File: src/rtl/priority_event_queue_pkg.sv
// Shared types and defaults for the debounced priority event queue.
package priority_event_queue_pkg;

   localparam int unsigned CODE_W_DEFAULT = 4;

   // Detector states: waiting, debouncing a press, latched, debouncing a release.
   typedef enum logic [1:0] {
      ST_IDLE,
      ST_PRESS,
      ST_HELD,
      ST_RELEASE
   } det_state_e;

endpackage

File: src/rtl/priority_event_queue_if.sv
// Output handshake between the event queue and its consumer.
interface priority_event_queue_if
   import priority_event_queue_pkg::*;
#(
   parameter int unsigned CODE_W = CODE_W_DEFAULT
) ();

   logic [CODE_W-1:0] out_code;
   logic              out_valid;
   logic              out_ready;

   modport master (output out_code, output out_valid, input out_ready);
   modport slave  (input out_code, input out_valid, output out_ready);

endinterface

File: src/rtl/event_fifo.sv
// Small synchronous FIFO; storage is reset so the head reads zero after reset.
module event_fifo #(
   parameter int unsigned WIDTH = 4,
   parameter int unsigned DEPTH = 4
) (
   input  logic                   clk,
   input  logic                   rst_n,
   input  logic                   push,
   input  logic                   pop,
   input  logic [WIDTH-1:0]       wdata,
   output logic [WIDTH-1:0]       rdata,
   output logic                   full,
   output logic                   empty,
   output logic [$clog2(DEPTH):0] count
);

   localparam int unsigned PTR_W = $clog2(DEPTH);
   localparam int unsigned CNT_W = PTR_W + 1;

   logic [WIDTH-1:0] mem_q [DEPTH];
   logic [PTR_W-1:0] wr_ptr_q, rd_ptr_q;
   logic [CNT_W-1:0] count_q, count_d;
   logic             do_push, do_pop;

   // A push into a full FIFO only lands if the head leaves in the same cycle.
   always_comb begin
      do_pop  = pop && !empty;
      do_push = push && (!full || do_pop);
      count_d = count_q;
      case ({do_push, do_pop})
         2'b10:   count_d = count_q + CNT_W'(1);
         2'b01:   count_d = count_q - CNT_W'(1);
         default: count_d = count_q;
      endcase
   end

   // Storage, pointers and occupancy.
   always_ff @(posedge clk) begin
      if (!rst_n) begin
         for (int i = 0; i < int'(DEPTH); i++) begin
            mem_q[i] <= '0;
         end
         wr_ptr_q <= '0;
         rd_ptr_q <= '0;
         count_q  <= '0;
      end else begin
         if (do_push) begin
            mem_q[wr_ptr_q] <= wdata;
            wr_ptr_q        <= wr_ptr_q + PTR_W'(1);
         end
         if (do_pop) begin
            rd_ptr_q <= rd_ptr_q + PTR_W'(1);
         end
         count_q <= count_d;
      end
   end

   assign rdata = mem_q[rd_ptr_q];
   assign full  = (count_q == CNT_W'(DEPTH));
   assign empty = (count_q == '0);
   assign count = count_q;

endmodule

File: src/rtl/priority_event_queue.sv
// Debounces the encoder's request and queues one event per press.
module priority_event_queue
   import priority_event_queue_pkg::*;
#(
   parameter int unsigned CODE_W   = CODE_W_DEFAULT,
   parameter int unsigned DEBOUNCE = 4,
   parameter int unsigned DEPTH    = 4
) (
   input  logic                    clk,
   input  logic                    rst_n,
   input  logic                    en,
   input  logic [CODE_W-1:0]       code,
   input  logic                    gs,
   priority_event_queue_if.master  out_if,
   output logic [$clog2(DEPTH):0]  count,
   output logic                    overflow,
   input  logic                    ovf_clr
);

   localparam logic [7:0] CNT_LAST = 8'(DEBOUNCE - 1);

   det_state_e        state_q, state_d;
   logic [CODE_W-1:0] cand_q, cand_d;
   logic [7:0]        cnt_q, cnt_d;
   logic              arm_q, arm_d;
   logic              ev_push;
   logic              overflow_q, overflow_d;
   logic              fifo_full, fifo_empty, fifo_pop;

   // Next-state logic of the press/release detector.
   always_comb begin
      state_d = state_q;
      cand_d  = cand_q;
      cnt_d   = cnt_q;
      ev_push = 1'b0;
      // A request held through reset must drop once before it can count as a press.
      arm_d   = arm_q | ~gs;
      if (!en) begin
         state_d = ST_IDLE;
         cnt_d   = '0;
      end else begin
         unique case (state_q)
            ST_IDLE: begin
               if (gs && arm_q) begin
                  state_d = ST_PRESS;
                  cand_d  = code;
                  cnt_d   = '0;
               end
            end
            ST_PRESS: begin
               if (!gs) begin
                  state_d = ST_IDLE;
               end else if (code != cand_q) begin
                  cand_d = code;
                  cnt_d  = '0;
               end else if (cnt_q == CNT_LAST) begin
                  ev_push = 1'b1;
                  state_d = ST_HELD;
               end else begin
                  cnt_d = cnt_q + 8'd1;
               end
            end
            ST_HELD: begin
               if (!gs) begin
                  state_d = ST_RELEASE;
                  cnt_d   = '0;
               end
            end
            ST_RELEASE: begin
               if (gs) begin
                  state_d = ST_HELD;
               end else if (cnt_q == CNT_LAST) begin
                  state_d = ST_IDLE;
               end else begin
                  cnt_d = cnt_q + 8'd1;
               end
            end
            default: state_d = ST_IDLE;
         endcase
      end
   end

   // Detector state register.
   always_ff @(posedge clk) begin
      if (!rst_n) begin
         state_q <= ST_IDLE;
         cand_q  <= '0;
         cnt_q   <= '0;
         arm_q   <= 1'b0;
      end else begin
         state_q <= state_d;
         cand_q  <= cand_d;
         cnt_q   <= cnt_d;
         arm_q   <= arm_d;
      end
   end

   assign fifo_pop = out_if.out_valid && out_if.out_ready;

   event_fifo #(
      .WIDTH (CODE_W),
      .DEPTH (DEPTH)
   ) u_fifo (
      .clk   (clk),
      .rst_n (rst_n),
      .push  (ev_push),
      .pop   (fifo_pop),
      .wdata (cand_q),
      .rdata (out_if.out_code),
      .full  (fifo_full),
      .empty (fifo_empty),
      .count (count)
   );

   assign out_if.out_valid = !fifo_empty;

   // Sticky drop flag; a drop in the same cycle as a clear keeps it set.
   always_comb begin
      overflow_d = overflow_q;
      if (ev_push && fifo_full && !fifo_pop) begin
         overflow_d = 1'b1;
      end else if (ovf_clr) begin
         overflow_d = 1'b0;
      end
   end

   // Overflow flag register.
   always_ff @(posedge clk) begin
      if (!rst_n) begin
         overflow_q <= 1'b0;
      end else begin
         overflow_q <= overflow_d;
      end
   end

   assign overflow = overflow_q;

endmodule

File: src/flat_wrapper.sv
// flat-port wrapper written by rule: the top's interface ports become plain ports
module priority_event_queue_flat import priority_event_queue_pkg::*;
#(
   parameter int unsigned CODE_W   = CODE_W_DEFAULT,
   parameter int unsigned DEBOUNCE = 4,
   parameter int unsigned DEPTH    = 4
)
  (clk, rst_n, en, code, gs, count, overflow, ovf_clr, out_if_out_code, out_if_out_valid, out_if_out_ready);
  priority_event_queue_if #(.CODE_W(CODE_W)) out_if_i ();
  input  logic clk;
  input  logic rst_n;
  input  logic en;
  input  logic [CODE_W-1:0] code;
  input  logic gs;
  output logic [$clog2(DEPTH):0] count;
  output logic overflow;
  input  logic ovf_clr;
  output wire logic [$bits(out_if_i.out_code)-1:0] out_if_out_code;
  output wire logic [$bits(out_if_i.out_valid)-1:0] out_if_out_valid;
  input wire logic [$bits(out_if_i.out_ready)-1:0] out_if_out_ready;
  assign out_if_out_code = out_if_i.out_code;
  assign out_if_out_valid = out_if_i.out_valid;
  assign out_if_i.out_ready = out_if_out_ready;
  priority_event_queue #(.CODE_W(CODE_W), .DEBOUNCE(DEBOUNCE), .DEPTH(DEPTH)) u_core (.clk(clk), .rst_n(rst_n), .en(en), .code(code), .gs(gs), .out_if(out_if_i), .count(count), .overflow(overflow), .ovf_clr(ovf_clr));
endmodule
File: config.mk
export PLATFORM = asap7
export DESIGN_NAME = priority_event_queue_flat
export DESIGN_NICKNAME = d
export VERILOG_FILES = /design/src/rtl/priority_event_queue_pkg.sv /design/src/rtl/priority_event_queue_if.sv /design/src/rtl/event_fifo.sv /design/src/rtl/priority_event_queue.sv /design/src/flat_wrapper.sv
export SDC_FILE = /design/constraint.sdc
export NUM_CORES = 1
export LEC_CHECK = 0
export BUFFER_PORTS_ARGS = -buffer_cell BUFx4_ASAP7_75t_R
export CORE_MARGIN = 1
export CORE_UTILIZATION = 50
export CORNER = BC
export DETAILED_ROUTE_END_ITERATION = 6
export PLACE_DENSITY = 0.72
export SLEW_MARGIN = 15
export SYNTH_ARGS = -nofsm -noshare
export SYNTH_HDL_FRONTEND = slang
export SYNTH_HIERARCHICAL = 1
export SYNTH_MINIMUM_KEEP_SIZE = 0
export SYNTH_SLANG_ARGS = --single-unit
export TNS_END_PERCENT = 50
File: constraint.sdc
# times in ps, capacitances in fF
create_clock -name clk -period 640 [get_ports clk]
set_input_delay 128 -clock clk [delete_from_list [all_inputs] [get_ports clk]]
set_output_delay 128 -clock clk [all_outputs]
set_load 3 [all_outputs]
### Word-level counts from Yosys, hierarchy flattened

Memory sizes are Yosys's and may differ from the RTL's. A register that Yosys moved wholly into a read port is not among the register bits.
Index checks and enable logic that the tools add are counted.

| cells by class | value |
|---|---|
| $add $sub $neg | 5 |
| eq/ne operators | 16 |
| mux-type cells | 36 |
| bitwise operators | 2 |
| reduce and logical (&&, ||, !) cells | 20 |

Operator list:

| kind | number |
|---|---|
| $mux 8 | 6 |
| $pmux 8 s4 | 1 |
| $mux 2 | 10 |
| $mux 4 | 4 |
| $mux 1 | 12 |
| $reduce_and 5->1 | 2 |
| $add 8x1->8 const B | 1 |
| $eq 8x2->1 const B | 1 |
| $pmux 2 s4 | 1 |
| $pmux 4 s2 | 1 |
| $eq 2x2->1 const B | 3 |
| $logic_and 1x1->1 | 6 |
| $ne 2x2->1 const B | 3 |
| $ne 3x2->1 const B | 2 |
| $pmux 3 s2 | 1 |
| $reduce_bool 2->1 | 3 |
| $add 2x1->2 const B | 2 |
| $eq 2x1->1 const B | 2 |
| $ne 2x1->1 const B | 2 |
| $ne 4x4->1 | 1 |
| $reduce_and 4->1 | 1 |
| $reduce_or 4->1 | 1 |
| $add 3x1->3 const B | 1 |
| $eq 3x3->1 const B | 1 |
| 9 further kinds | 11 |

| word-level totals | value |
|---|---|
| register bits after elaboration | 23 |
| RAM bits | 16 |
| memories | 1 |

Memories:

| name | depth | width | rd ports | clocked after Yosys merged registers in | write ports | RTL line | RTL |
|---|---|---|---|---|---|---|---|
| u_core.u_fifo.mem_q | 4 | 4 | 1 | 1 | 4 | event_fifo.sv:20 | `logic [WIDTH-1:0] mem_q [DEPTH];` |

### Longest topological paths before layout

Gate-level depths: netlist of the first run.

| logic depth | value |
|---|---|
| depth in word-level cells | 12 |
| depth in mapped cells | 9 |
| gate-level depth less buffers | 8 |

### Modules after synthesis

Netlist of the first run, hierarchy kept.

Modules (own cells, without submodules):

| module | instances | cells each | area an instance (µm²) |
|---|---|---|---|
| event_fifo | 1 | 168 | 20.470 |
| priority_event_queue | 1 | 116 | 14.828 |

### Worst setup path before layout of the first run

No wires, ideal clock.

| path | value |
|---|---|
| path type | input-to-reg |
| from | in code[1] |
| to | mem u_core.u_fifo.mem_q[1][0] |
| arrival time | 317.6 ps |
| setup slack | 307.3 ps |
| stages | 9 |
| buffers on the path | 2 |
| cell sequence | XOR2x2 AND4x1 BUFx3 AND3x1 AND2x2 BUFx2 AND4x1 AND3x1 AO21x1 |

RTL lines:

| element | RTL line | RTL |
|---|---|---|
| start: declaration | flat_wrapper.sv:13 | `input logic [CODE_W-1:0] code;` |
| end: declaration | event_fifo.sv:20 |  |

==> results of run 1 <==
worst max-delay path: cells and delay by family (launching register included):
kind	cells	cell delay [ps]
simple gates	1	10
flops	1	81
buf+inv	1	20
compound gates	2	44
cells by family (layout without fill, tap and decap cells):
group                  after synthesis  after routing
buffers and inverters               54             67
XOR/XNOR                             7              7
flip-flops                          41             41
AND/OR/NAND/NOR                    105            105
AO/OA/AOI/OAI                       77             77
final timing paths:
path,endpoint,slack [ps]
worst max-delay path,out_if_out_code[2],313
worst min-delay path,u_core/arm_q,39
worst max register to register,u_core/u_fifo/mem_q[0][1],360
worst min register to register,u_core/arm_q,39
layout make-up:
cell class                      count  area, µm²
Inverter                           41       1.91
Clock inverter                      2      0.175
Sequential cell                    41       12.0
Timing Repair Buffer               18       1.84
Clock buffer                        6      0.802
Tap cell                           60       1.75
Fill cell                         356       29.5
Multi-Input combinational cell    189       19.9
report_power, final:
part	internal [mW]	switching, mW
combinational	0.00565	0.00682
sequential	0.0970	0.000865
clock	0.0338	0.0359
total	0.136	0.0436
metal layers:
layer,vias up,wire [µm]
M7,-,0
M6,0,0
M5,0,9
M4,10,40
M3,97,277
M2,1282,237
M1,1011,-
sequential cells by signal, summed over array words and instances (netlist names), named ones only:
register	flops
u_core/u_fifo/rd_ptr_q	2
u_core/overflow	1
u_core/u_fifo/mem_q	16
u_core/u_fifo/count	3
u_core/u_fifo/wr_ptr_q	2
u_core/cnt_q	8
u_core/cand_q	4
u_core/state_q	2
u_core/arm_q	1
synthesized netlist by cell type (2+ instances only):
cell type | n | area share
BUFx12f_ASAP7_75t_R | 2 | 0.015
OR4x1_ASAP7_75t_R | 5 | 0.014
OAI21x1_ASAP7_75t_R | 3 | 0.0099
AO21x2_ASAP7_75t_R | 5 | 0.014
AOI21x1_ASAP7_75t_R | 2 | 0.0066
AO21x1_ASAP7_75t_R | 28 | 0.069
AND2x2_ASAP7_75t_R | 23 | 0.057
AOI211x1_ASAP7_75t_R | 2 | 0.0099
OR5x1_ASAP7_75t_R | 4 | 0.013
BUFx3_ASAP7_75t_R | 2 | 0.0050
BUFx2_ASAP7_75t_R | 6 | 0.012
BUFx6f_ASAP7_75t_R | 3 | 0.012
AO31x2_ASAP7_75t_R | 4 | 0.026
AND4x2_ASAP7_75t_R | 2 | 0.0066
OR3x1_ASAP7_75t_R | 11 | 0.027
AND4x1_ASAP7_75t_R | 5 | 0.014
DFFHQNx1_ASAP7_75t_R | 41 | 0.34
OA21x2_ASAP7_75t_R | 7 | 0.020
OR2x2_ASAP7_75t_R | 2 | 0.0050
OA211x2_ASAP7_75t_R | 25 | 0.083
NOR2x1_ASAP7_75t_R | 10 | 0.025
AND3x1_ASAP7_75t_R | 22 | 0.055
NAND2x1_ASAP7_75t_R | 9 | 0.022
INVx1_ASAP7_75t_R | 39 | 0.048
NAND2x2_ASAP7_75t_R | 4 | 0.017
XOR2x2_ASAP7_75t_R | 6 | 0.027
NAND3x1_ASAP7_75t_R | 3 | 0.014
per-stage QoR:
stage	cells	worst slack, ps	cell area, µm²
final	357	313	38.3
after global routing	357	305	38.3
after CTS	357	312	38.3
after detailed placement	349	270	37.3
after global placement	349	274	37.3
after floorplan	284	307	35.3
==> implementation parameters, run 1 <==
Parameter                              Value

Setup path
  Max incr delay on CP ... approximately 80 ps
  Crit path max-delay cell type ... DFFHQNx1_ASAP7_75t_R
  Arrival time of data at the critical path endpoint ... ~200 ps
  Max Fanout on Critical Path ... 16
  Type of the worst setup path ... reg2out
  Depth of the worst register-to-register path ... 6
  Startpoint class of the critical path ... flop
  Critical path cell sequence ... NAND2x1, OA211x2, AO21x1, BUFx4
  RR Startpoint ... u_core/u_fifo/count[1]
  Type of element capturing the critical path ... output pin
  Worst endpoint required time ... 512 ps

Clock network
  Gates resized, CTS repair ... 0
  Cts-stage hold buffer count ... 0
  Clock tree sinks ... 41
  Number of levels the H-tree was split into ... 2
  Clock tree from TritonCTS ... built
  Clock transition at the registers of the reported paths ... 31 ps
  TritonCTS Buffers ... 5
  Clock latency reported for the late side of the worst-skew pair ... 41 ps
  Buffer depth of the longest clock path ... 2
  Setup fix buffers added after clock tree synthesis ... 0
  Cell at the root of the clock tree ... BUFx2_ASAP7_75t_R

Flow run
  Maximum Capacitance Violations ... 0

Synthesis
  Synth Net Count ... 294
  Post-synthesis async set-or-reset flop share ... 0
  Xor/xnor cell area share of the yosys netlist ... 0.0318
  Post-synthesis sequential area ratio ... 0.339
  Largest family of logic cells by synthesized area ... simple AND/OR/NAND/NOR gates
  Count of distinct cell types in the synthesized netlist ... 36
  Compound-cell area share of the yosys netlist ... 0.244
  Post-synthesis cell count ... between 200 and 300
  Adder and majority gate portion of the synthesized area ... 0
  Syn Std Cell Area ... 35.3 µm²
  Number of synthesized register bits ... 41
  Avg Synthesized Cell Area ... about 0.12 µm²
  Top_reg_cell synth ... DFFHQNx1_ASAP7_75t_R
  Count of yosys warnings during synthesis ... 34
  Simple-gate share of the synthesized area ... 0.287

Timing
  Transition time at the pin with the least slew margin ... 132 ps
  Worst slew margin relative to its limit ... 0.587
  Time the worst path needs with I/O delays and setup ... around 330 ps
  Fin. Hold Viols ... 0
  Minimum hold slack ... 38.8 ps
  Unrepaired setup endpoints after global routing ... no
  Period utilization ... 0.510
  Fmax ... approximately 3000 MHz
  Sum Neg Setup Slack ... 0 ps
  Final number of setup-violating endpoints ... 0
  Final Max Slew Viols ... 0
  Worst setup skew after layout ... 3.70 ps

Detailed routing
  Average wire length per cell after detail routing ... 1.58 µm
  Final WL ... ~570 µm
  Total number of vias ... about 2,400
  Remaining design rule violation count ... 0
  Routed Antenna Nets ... 0
  Per-cell via count in the routed design ... just under 7
  Starting DRT DRC Count ... 71
  Number of detailed-route iterations in the first pass ... 4

Global routing
  M4 Resource Use GR ... 0.0218
  Global Route Usage Sum ... 0.0631
  Vias in the first global route ... ~2,100
  Residual overflow from global routing ... 0
  First-pass GRT wire length ... between 900 and 1000 µm
  Maximum number of pins on one net before global-route repair ... 40
  GR M3 Demand/Resource ... 0.121
  Layer with the highest usage after global routing ... M2
  M2 track demand over resource ... 0.149

Layout
  Layout Area Growth over Synthesis ... 8.47%
  Leading cell types in the layout, fill and taps excluded ... 41 x DFFHQNx1_ASAP7_75t_R, 39 x INVx1_ASAP7_75t_R, 28 x AO21x1_ASAP7_75t_R
  Fraction of layout cells with a size suffix above 1 ... 0.377
  Final #Nets ... 306
  Number of diodes added for antenna fixing ... 0
  Most common cell after layout, fill and taps aside ... DFFHQNx1_ASAP7_75t_R
  Finished Core Util ... 0.565

Power
  LEAKAGE ... 26.6 nW
  Total design power ... 0.180 mW
  IR drop worst, VDD ... 0.00137 V
  P per Cell Area ... 4700 mW/mm²

Placement
  Global placement routability congestion ... 0.505
  Half-perimeter wire length after detailed placement ... 418 µm
  PortBufs ... 18

Outcome
  Status ... finished clean

Floorplanning
  Area of the placeable core ... 67.8 µm²
  Die extent in x ... between 10 and 15 µm
  DIE AREA ... 108 µm²
  Top-level I/O count ... 19
  Vert. Die Dim ... 10.4 µm
  Initial Utilization ... 0.521
  Std-Cell Rows ... 30

Hold path
  Worst hold path startpoint ... u_core/arm_q
  Cells on Worst Hold Path ... 1
  Path category of the worst min-delay check ... reg2reg
Note: power is estimated with default switching activity, not from simulation.
==> inputs of run 2 (changes only) <==
==> constraint.sdc (replaced) <==
# times in ps, capacitances in fF
create_clock -name clk -period 320 [get_ports clk]
set_input_delay 64 -clock clk [delete_from_list [all_inputs] [get_ports clk]]
set_output_delay 64 -clock clk [all_outputs]
set_load 3 [all_outputs]
==> run 2 against run 1 <==
First-iteration DRC count decreased by 35%. Cell area up 0.46%. Cell count up 0.56%. Critical path depth up 4. Routed wire length is 2.7% lower. Via count shrank 1.2%. Non-clock buffer count up 2. Sequential cell count unchanged. Sequential power rose by 100%. Register-to-register slack lost 310 ps. Clock skew is 0.43 ps higher. Combinational power up 100%.
==> implementation parameters, run 2 (same netlist as run 1, synthesis figures left out) <==
Parameter                              Value

Outcome
  Status ... finished clean

Placement
  Half-perimeter wire length after detailed placement ... 410 µm
  Number of placed cells counting well taps ... 351
  PortBufs ... 18
  Global placement routability congestion ... 0.535
  Setup slack at placement ... 35.2 ps
  Dpl cell area ... around 37 µm²

Timing
  Final Max Slew Viols ... 0
  Final number of setup-violating endpoints ... 0
  Fmax ... roughly 3600 MHz
  Slack of the critical path ... 46.0 ps
  Period utilization ... 0.856
  Worst setup skew after layout ... 4.13 ps
  Worst slew margin relative to its limit ... 0.585
  Unrepaired setup endpoints after global routing ... no
  Transition time at the pin with the least slew margin ... 133 ps
  Sum Neg Setup Slack ... 0 ps
  Fin. Hold Viols ... 0
  Time the worst path needs with I/O delays and setup ... between 200 and 300 ps

Floorplanning
  DIE AREA ... 108 µm²
  Die extent in x ... 10.4 µm
  Initial Utilization ... 0.521
  Std-Cell Rows ... 30
  Area of the placeable core ... 67.8 µm²
  Top-level I/O count ... 19
  Vert. Die Dim ... 10.4 µm

Power
  P per Cell Area ... 9340 mW/mm²
  LEAKAGE ... ~27 nW
  IR drop worst, VDD ... about 0.0026 V

Clock network
  Clock transition at the registers of the reported paths ... approximately 29 ps
  Clock latency reported for the late side of the worst-skew pair ... 41 ps
  Clock tree from TritonCTS ... built
  Number of levels the H-tree was split into ... 2
  TritonCTS Buffers ... 5
  Buffer depth of the longest clock path ... 2
  Cell at the root of the clock tree ... BUFx2_ASAP7_75t_R
  Setup fix buffers added after clock tree synthesis ... 0
  Clock tree sinks ... 41
  Cts-stage hold buffer count ... 0
  Gates resized, CTS repair ... 0

Setup path
  Top delay family on crit path ... simple AND/OR/NAND/NOR gates
  Worst endpoint required time ... 361 ps
  Critical path cell sequence ... NOR2x1, AND3x1, AND3x1, AND2x2, INVx1, OR3x1, OA211x2, AO21x1
  Type of the worst setup path ... reg2reg
  Arrival time of data at the critical path endpoint ... about 310 ps
  R2R setup slack ... 46 ps
  Crit path buffers/inverters ... 1
  Cell repeated most along the worst path ... AND3x1_ASAP7_75t_R
  Startpoint class of the critical path ... flop
  Type of element capturing the critical path ... flop
  Crit path max-delay cell type ... DFFHQNx1_ASAP7_75t_R
  Max Fanout on Critical Path ... 14
  Max incr delay on CP ... between 50 and 60 ps

Global routing
  Maximum number of pins on one net before global-route repair ... 40
  First-pass GRT wire length ... 917 µm
  Global Route Usage Sum ... 0.0636
  Residual overflow from global routing ... 0
  Vias in the first global route ... 2,112

Layout
  Number of standard cells in the final layout excluding fillers ... 359
  Final #Nets ... slightly above 300
  Number of diodes added for antenna fixing ... 0
  Number of flip-flops under the largest register name ... 16
  Final design area excluding fillers ... 38.5 µm²
  Combined area of the multi-input logic cells ... 19.9 µm²
  Most common cell after layout, fill and taps aside ... DFFHQNx1_ASAP7_75t_R
  Fraction of layout cells with a size suffix above 1 ... 0.381
  Biggest register ... u_core/u_fifo/mem_q
  Leading cell types in the layout, fill and taps excluded ... 41 x DFFHQNx1_ASAP7_75t_R, 39 x INVx1_ASAP7_75t_R, 28 x AO21x1_ASAP7_75t_R
  Registers with the highest flip-flop counts ... u_core/u_fifo/mem_q x16, u_core/cnt_q x8, u_core/cand_q x4
  Sequential cell area ... 12.0 µm²
  Layout Area Growth over Synthesis ... 8.96%
  Fill cell instance count of the final layout ... 384

Detailed routing
  Average wire length per cell after detail routing ... approximately 1.5 µm
  Per-cell via count in the routed design ... 6.60
  Starting DRT DRC Count ... 46
  Final WL ... between 500 and 600 µm
  Routed Antenna Nets ... 0
  Total number of vias ... 2,371
  Remaining design rule violation count ... 0
  Number of detailed-route iterations in the first pass ... 4

Flow run
  Maximum Capacitance Violations ... 0

Hold path
  Path category of the worst min-delay check ... in2reg
==> run 2: cell types whose count changed in the layout (fill, tap and decap cells not counted) <==
| cell | delta |
|---|---|
| BUFx3_ASAP7_75t_R | +2 |
==> run 2: per-layer routing <==
| metal | GRT usage | routed length [µm] | share of wire |
|---|---|---|---|
| M7 | 0 | 0 | 0 |
| M6 | 0 | 0 | 0 |
| M5 | 0.0177 | 11 | 0.020 |
| M4 | 0.0214 | 38 | 0.069 |
| M3 | 0.118 | 259 | 0.47 |
| M2 | 0.154 | 241 | 0.44 |
==> run 2: worst paths after layout <==
| check | endpoint | cells after the start | from |
|---|---|---|---|
| setup / recovery | u_core/u_fifo/mem_q[3][1] | 8 | u_core/cnt_q[0] |
| hold / removal | u_core/arm_q | 2 | gs |
| setup reg to reg | u_core/u_fifo/mem_q[3][1] | 8 | u_core/cnt_q[0] |
| hold reg to reg | u_core/arm_q | 1 | u_core/arm_q |
==> run 2: report_power, final <==
| group | total, mW | switching (mW) | internal (mW) |
|---|---|---|---|
| clock | 0.138 | 0.0707 | 0.0675 |
| sequential | 0.196 | 0.00174 | 0.194 |
| combinational | 0.0254 | 0.0137 | 0.0116 |
==> run 2: stage by stage <==
stage          total power, mW   util  hold WS [ps]
2_1_floorplan            0.223      -          35.7
3_5_place_dp             0.229  0.553          37.4
4_1_cts                  0.361  0.567          35.3
5_1_grt                  0.368  0.567          34.1
6_report                 0.359  0.567          36.1
3_3_place_gp             0.229  0.553          36.9
==> run 2: layout make-up <==
| type | count | area share |
|---|---|---|
| clock buffers | 6 | 0.0208 |
| clock inverters | 2 | 0.00455 |
| inverters | 41 | 0.0497 |
| multi-input cells | 189 | 0.516 |
| flip-flops and latches | 41 | 0.311 |
| well taps | 60 | 0.0455 |
| repair buffers | 20 | 0.0523 |
==> inputs of run 3 (changes only) <==
--- a/config.mk
+++ b/config.mk
@@ -14,7 +14,5 @@
 export SLEW_MARGIN = 15
 export SYNTH_ARGS = -nofsm -noshare
 export SYNTH_HDL_FRONTEND = slang
-export SYNTH_HIERARCHICAL = 1
-export SYNTH_MINIMUM_KEEP_SIZE = 0
 export SYNTH_SLANG_ARGS = --single-unit
 export TNS_END_PERCENT = 50
==> run 3 against run 2 <==
Via count down 13%. Clock skew is 0.92 ps lower. Register-to-register slack better by 58 ps. Synthesized cell count decreased by 14%. Maximum frequency is 5.4% higher. Critical path depth down 4. Count of clock-buffer cells in the layout is 2 higher. Global-route usage is essentially flat. Hold slack improved by 1.2 ps. Non-clock buffer count decreased by 2. Core utilization fell by 1.0 points. Highest routed layer unchanged. Combinational power up 72%.
==> implementation parameters, run 3 <==
Parameter                              Value

Outcome
  Status ... finished clean

Synthesis
  Count of yosys warnings during synthesis ... 1
  Top_reg_cell synth ... DFFHQNx1_ASAP7_75t_R
  Avg Synthesized Cell Area ... 0.139 µm²
  Number of synthesized register bits ... 41
  Synth Net Count ... roughly 250
  Most frequent cell after synthesis ... DFFHQNx1_ASAP7_75t_R
  Post-synthesis async set-or-reset flop share ... 0
  Syn Std Cell Area ... 33.9 µm²
  Post-synthesis cell count ... 243
  Count of distinct cell types in the synthesized netlist ... 35
  Commonest cells in the synthesized netlist ... 41 x DFFHQNx1_ASAP7_75t_R, 23 x INVx1_ASAP7_75t_R, 21 x AO21x1_ASAP7_75t_R
  Main area contributors after synthesis ... DFFHQNx1_ASAP7_75t_R 35%, NOR3x1_ASAP7_75t_R 7.6%, AO21x1_ASAP7_75t_R 5.4%, AND5x2_ASAP7_75t_R 5.2%, NAND2x1_ASAP7_75t_R 4.4%
  Library cell occupying the most area in the post-synthesis netlist ... DFFHQNx1_ASAP7_75t_R
  Synth top area share ... 0.353
  Post-synthesis sequential area ratio ... 0.353

Layout
  Fraction of layout cells with a size suffix above 1 ... 0.362
  Number of diodes added for antenna fixing ... 0
  Fill cell instance count of the final layout ... 347
  Final #Nets ... 266
  Biggest register ... u_core.u_fifo.mem_q
  Leading cell types in the layout, fill and taps excluded ... 41 x DFFHQNx1_ASAP7_75t_R, 23 x INVx1_ASAP7_75t_R, 21 x AO21x1_ASAP7_75t_R
  Layout Area Growth over Synthesis ... 8.70%
  Number of flip-flops under the largest register name ... 16
  Registers with the highest flip-flop counts ... u_core.u_fifo.mem_q x16, u_core.cnt_q x8, u_core.cand_q x4
  Most common cell after layout, fill and taps aside ... DFFHQNx1_ASAP7_75t_R

Floorplanning
  Initial Utilization ... 0.513
  Vert. Die Dim ... 10.2 µm
  Die extent in x ... ~10 µm
  Top-level I/O count ... 19
  Area of the placeable core ... 66.0 µm²
  Std-Cell Rows ... 30
  DIE AREA ... 105 µm²

Global routing
  Global Route Usage Sum ... 0.0633
  Maximum number of pins on one net before global-route repair ... 24
  Vias in the first global route ... between 1,500 and 2,000
  Residual overflow from global routing ... 0
  First-pass GRT wire length ... between 800 and 900 µm

Clock network
  TritonCTS Buffers ... 5
  Clock tree from TritonCTS ... built
  Clock tree sinks ... between 40 and 50
  Buffer depth of the longest clock path ... 2
  Clock transition at the registers of the reported paths ... 28 ps
  Number of levels the H-tree was split into ... 2
  Clock latency reported for the late side of the worst-skew pair ... slightly below 40 ps
  Cell at the root of the clock tree ... BUFx2_ASAP7_75t_R
  Gates resized, CTS repair ... 0
  Cts-stage hold buffer count ... 0
  Setup fix buffers added after clock tree synthesis ... 0

Timing
  Minimum hold slack ... 37.2 ps
  Worst slew margin relative to its limit ... 0.665
  Period utilization ... 0.813
  Unrepaired setup endpoints after global routing ... no
  Worst setup skew after layout ... about 3.2 ps
  Final number of setup-violating endpoints ... 0
  Final Max Slew Viols ... 0
  Sum Neg Setup Slack ... 0 ps
  Fmax ... roughly 3800 MHz
  Time the worst path needs with I/O delays and setup ... between 200 and 300 ps
  Fin. Hold Viols ... 0
  Transition time at the pin with the least slew margin ... 107 ps

Setup path
  RR Startpoint ... u_core.cand_q[2]
  Cell count along the critical path ... 4
  Type of the worst setup path ... reg2out
  Type of element capturing the critical path ... output pin
  Crit path max-delay cell type ... DFFHQNx1_ASAP7_75t_R
  R2R setup slack ... 104 ps
  Startpoint class of the critical path ... flop
  Crit path buffers/inverters ... 1
  Worst endpoint required time ... around 260 ps
  Max Fanout on Critical Path ... 16
  Critical path cell sequence ... NAND2x1, OA211x2, AO21x1, BUFx4
  Top delay family on crit path ... flip-flops
  Max incr delay on CP ... approximately 80 ps
  Arrival time of data at the critical path endpoint ... 196 ps
  RR Endpoint ... u_core.u_fifo.mem_q[2][3]
  Depth of the worst register-to-register path ... 5

Detailed routing
  Average wire length per cell after detail routing ... 1.56 µm
  Per-cell via count in the routed design ... 6.53
  Routed Antenna Nets ... 0
  Starting DRT DRC Count ... 23
  Number of detailed-route iterations in the first pass ... 3
  Total number of vias ... 2,071
  Final WL ... 495 µm
  Remaining design rule violation count ... 0

Power
  P per Cell Area ... 10,300 mW/mm²
  IR drop worst, VDD ... 0.00267 V
  LEAKAGE ... 22.5 nW

Placement
  Half-perimeter wire length after detailed placement ... approximately 380 µm
  PortBufs ... 18
  Global placement routability congestion ... 0.506

Hold path
  Worst hold path startpoint ... gs
  Terminating pin of the worst hold path ... u_core.arm_q
  Path category of the worst min-delay check ... in2reg
  Cells on Worst Hold Path ... 2

Flow run
  Maximum Capacitance Violations ... 0
## run 3: cell types whose count changed after synthesis, moves of 5 or more
cell,delta
INVx1_ASAP7_75t_R,-16
NOR3x1_ASAP7_75t_R,+16
OA211x2_ASAP7_75t_R,-14
AND2x2_ASAP7_75t_R,-11
AND3x1_ASAP7_75t_R,-11
NAND2x1_ASAP7_75t_R,+8
AO21x1_ASAP7_75t_R,-7
AO21x2_ASAP7_75t_R,+7
OR3x1_ASAP7_75t_R,-7
AND5x2_ASAP7_75t_R,+6
XNOR2x2_ASAP7_75t_R,+6
OA21x2_ASAP7_75t_R,-5
## run 3: stage by stage
stage	utilization	area (µm²)	power [mW]	setup slack (ps)	instances
after floorplan	-	33.9	0.247	104	243
after global placement	0.543	35.9	0.255	77.4	309
after detailed placement	0.543	35.9	0.255	75.7	309
after CTS	0.557	36.8	0.381	58.1	317
after global routing	0.557	36.8	0.388	50.9	317
final	0.557	36.8	0.380	60.0	317
## run 3: kinds of logic after synthesis
kind of cell / count (synthesis) / share of synthesized area
and+or+nand+nor: 95 / 0.328
xor gates and xnor gates: 14 / 0.0663
buffers and inverters: 37 / 0.0788
AOI/OAI and AO/OA: 56 / 0.174
DFF: 41 / 0.353
## run 3: cell type report
| type | count | area, µm² | share of cell area |
|---|---|---|---|
| repair buffers | 18 | 1.84 | 0.0499 |
| multi-input cells | 165 | 19.2 | 0.523 |
| clock buffers | 8 | 0.904 | 0.0246 |
| inverters | 25 | 1.12 | 0.0305 |
| well taps | 60 | 1.75 | 0.0475 |
| flip-flops and latches | 41 | 12.0 | 0.325 |
## run 3: per-layer routing
layer  vias up  share of wire  wire length [µm]  track usage
M1         870              -                 -            -
M2        1129           0.43               214        0.141
M3          61           0.48               240        0.126
M4          11          0.057                28       0.0220
M5           0          0.024                12       0.0179
M6           0              0                 0            0
M7           -              0                 0            0
## run 3: report_power, final
group	internal, mW	total (mW)	switching (mW)
sequential	0.198	0.204	0.00606
clock	0.0675	0.132	0.0649
combinational	0.0218	0.0436	0.0218
## run 3: worst max path at each step
stage | end | slack, ps
3_5_place_dp | u_core.u_fifo.mem_q[2][2] | 76
5_1_grt | out_if_out_code[2] | 51
2_1_floorplan | u_core.u_fifo.mem_q[1][0] | 104
3_3_place_gp | u_core.u_fifo.mem_q[1][2] | 77
4_1_cts | out_if_out_code[2] | 58
6_report | out_if_out_code[3] | 60
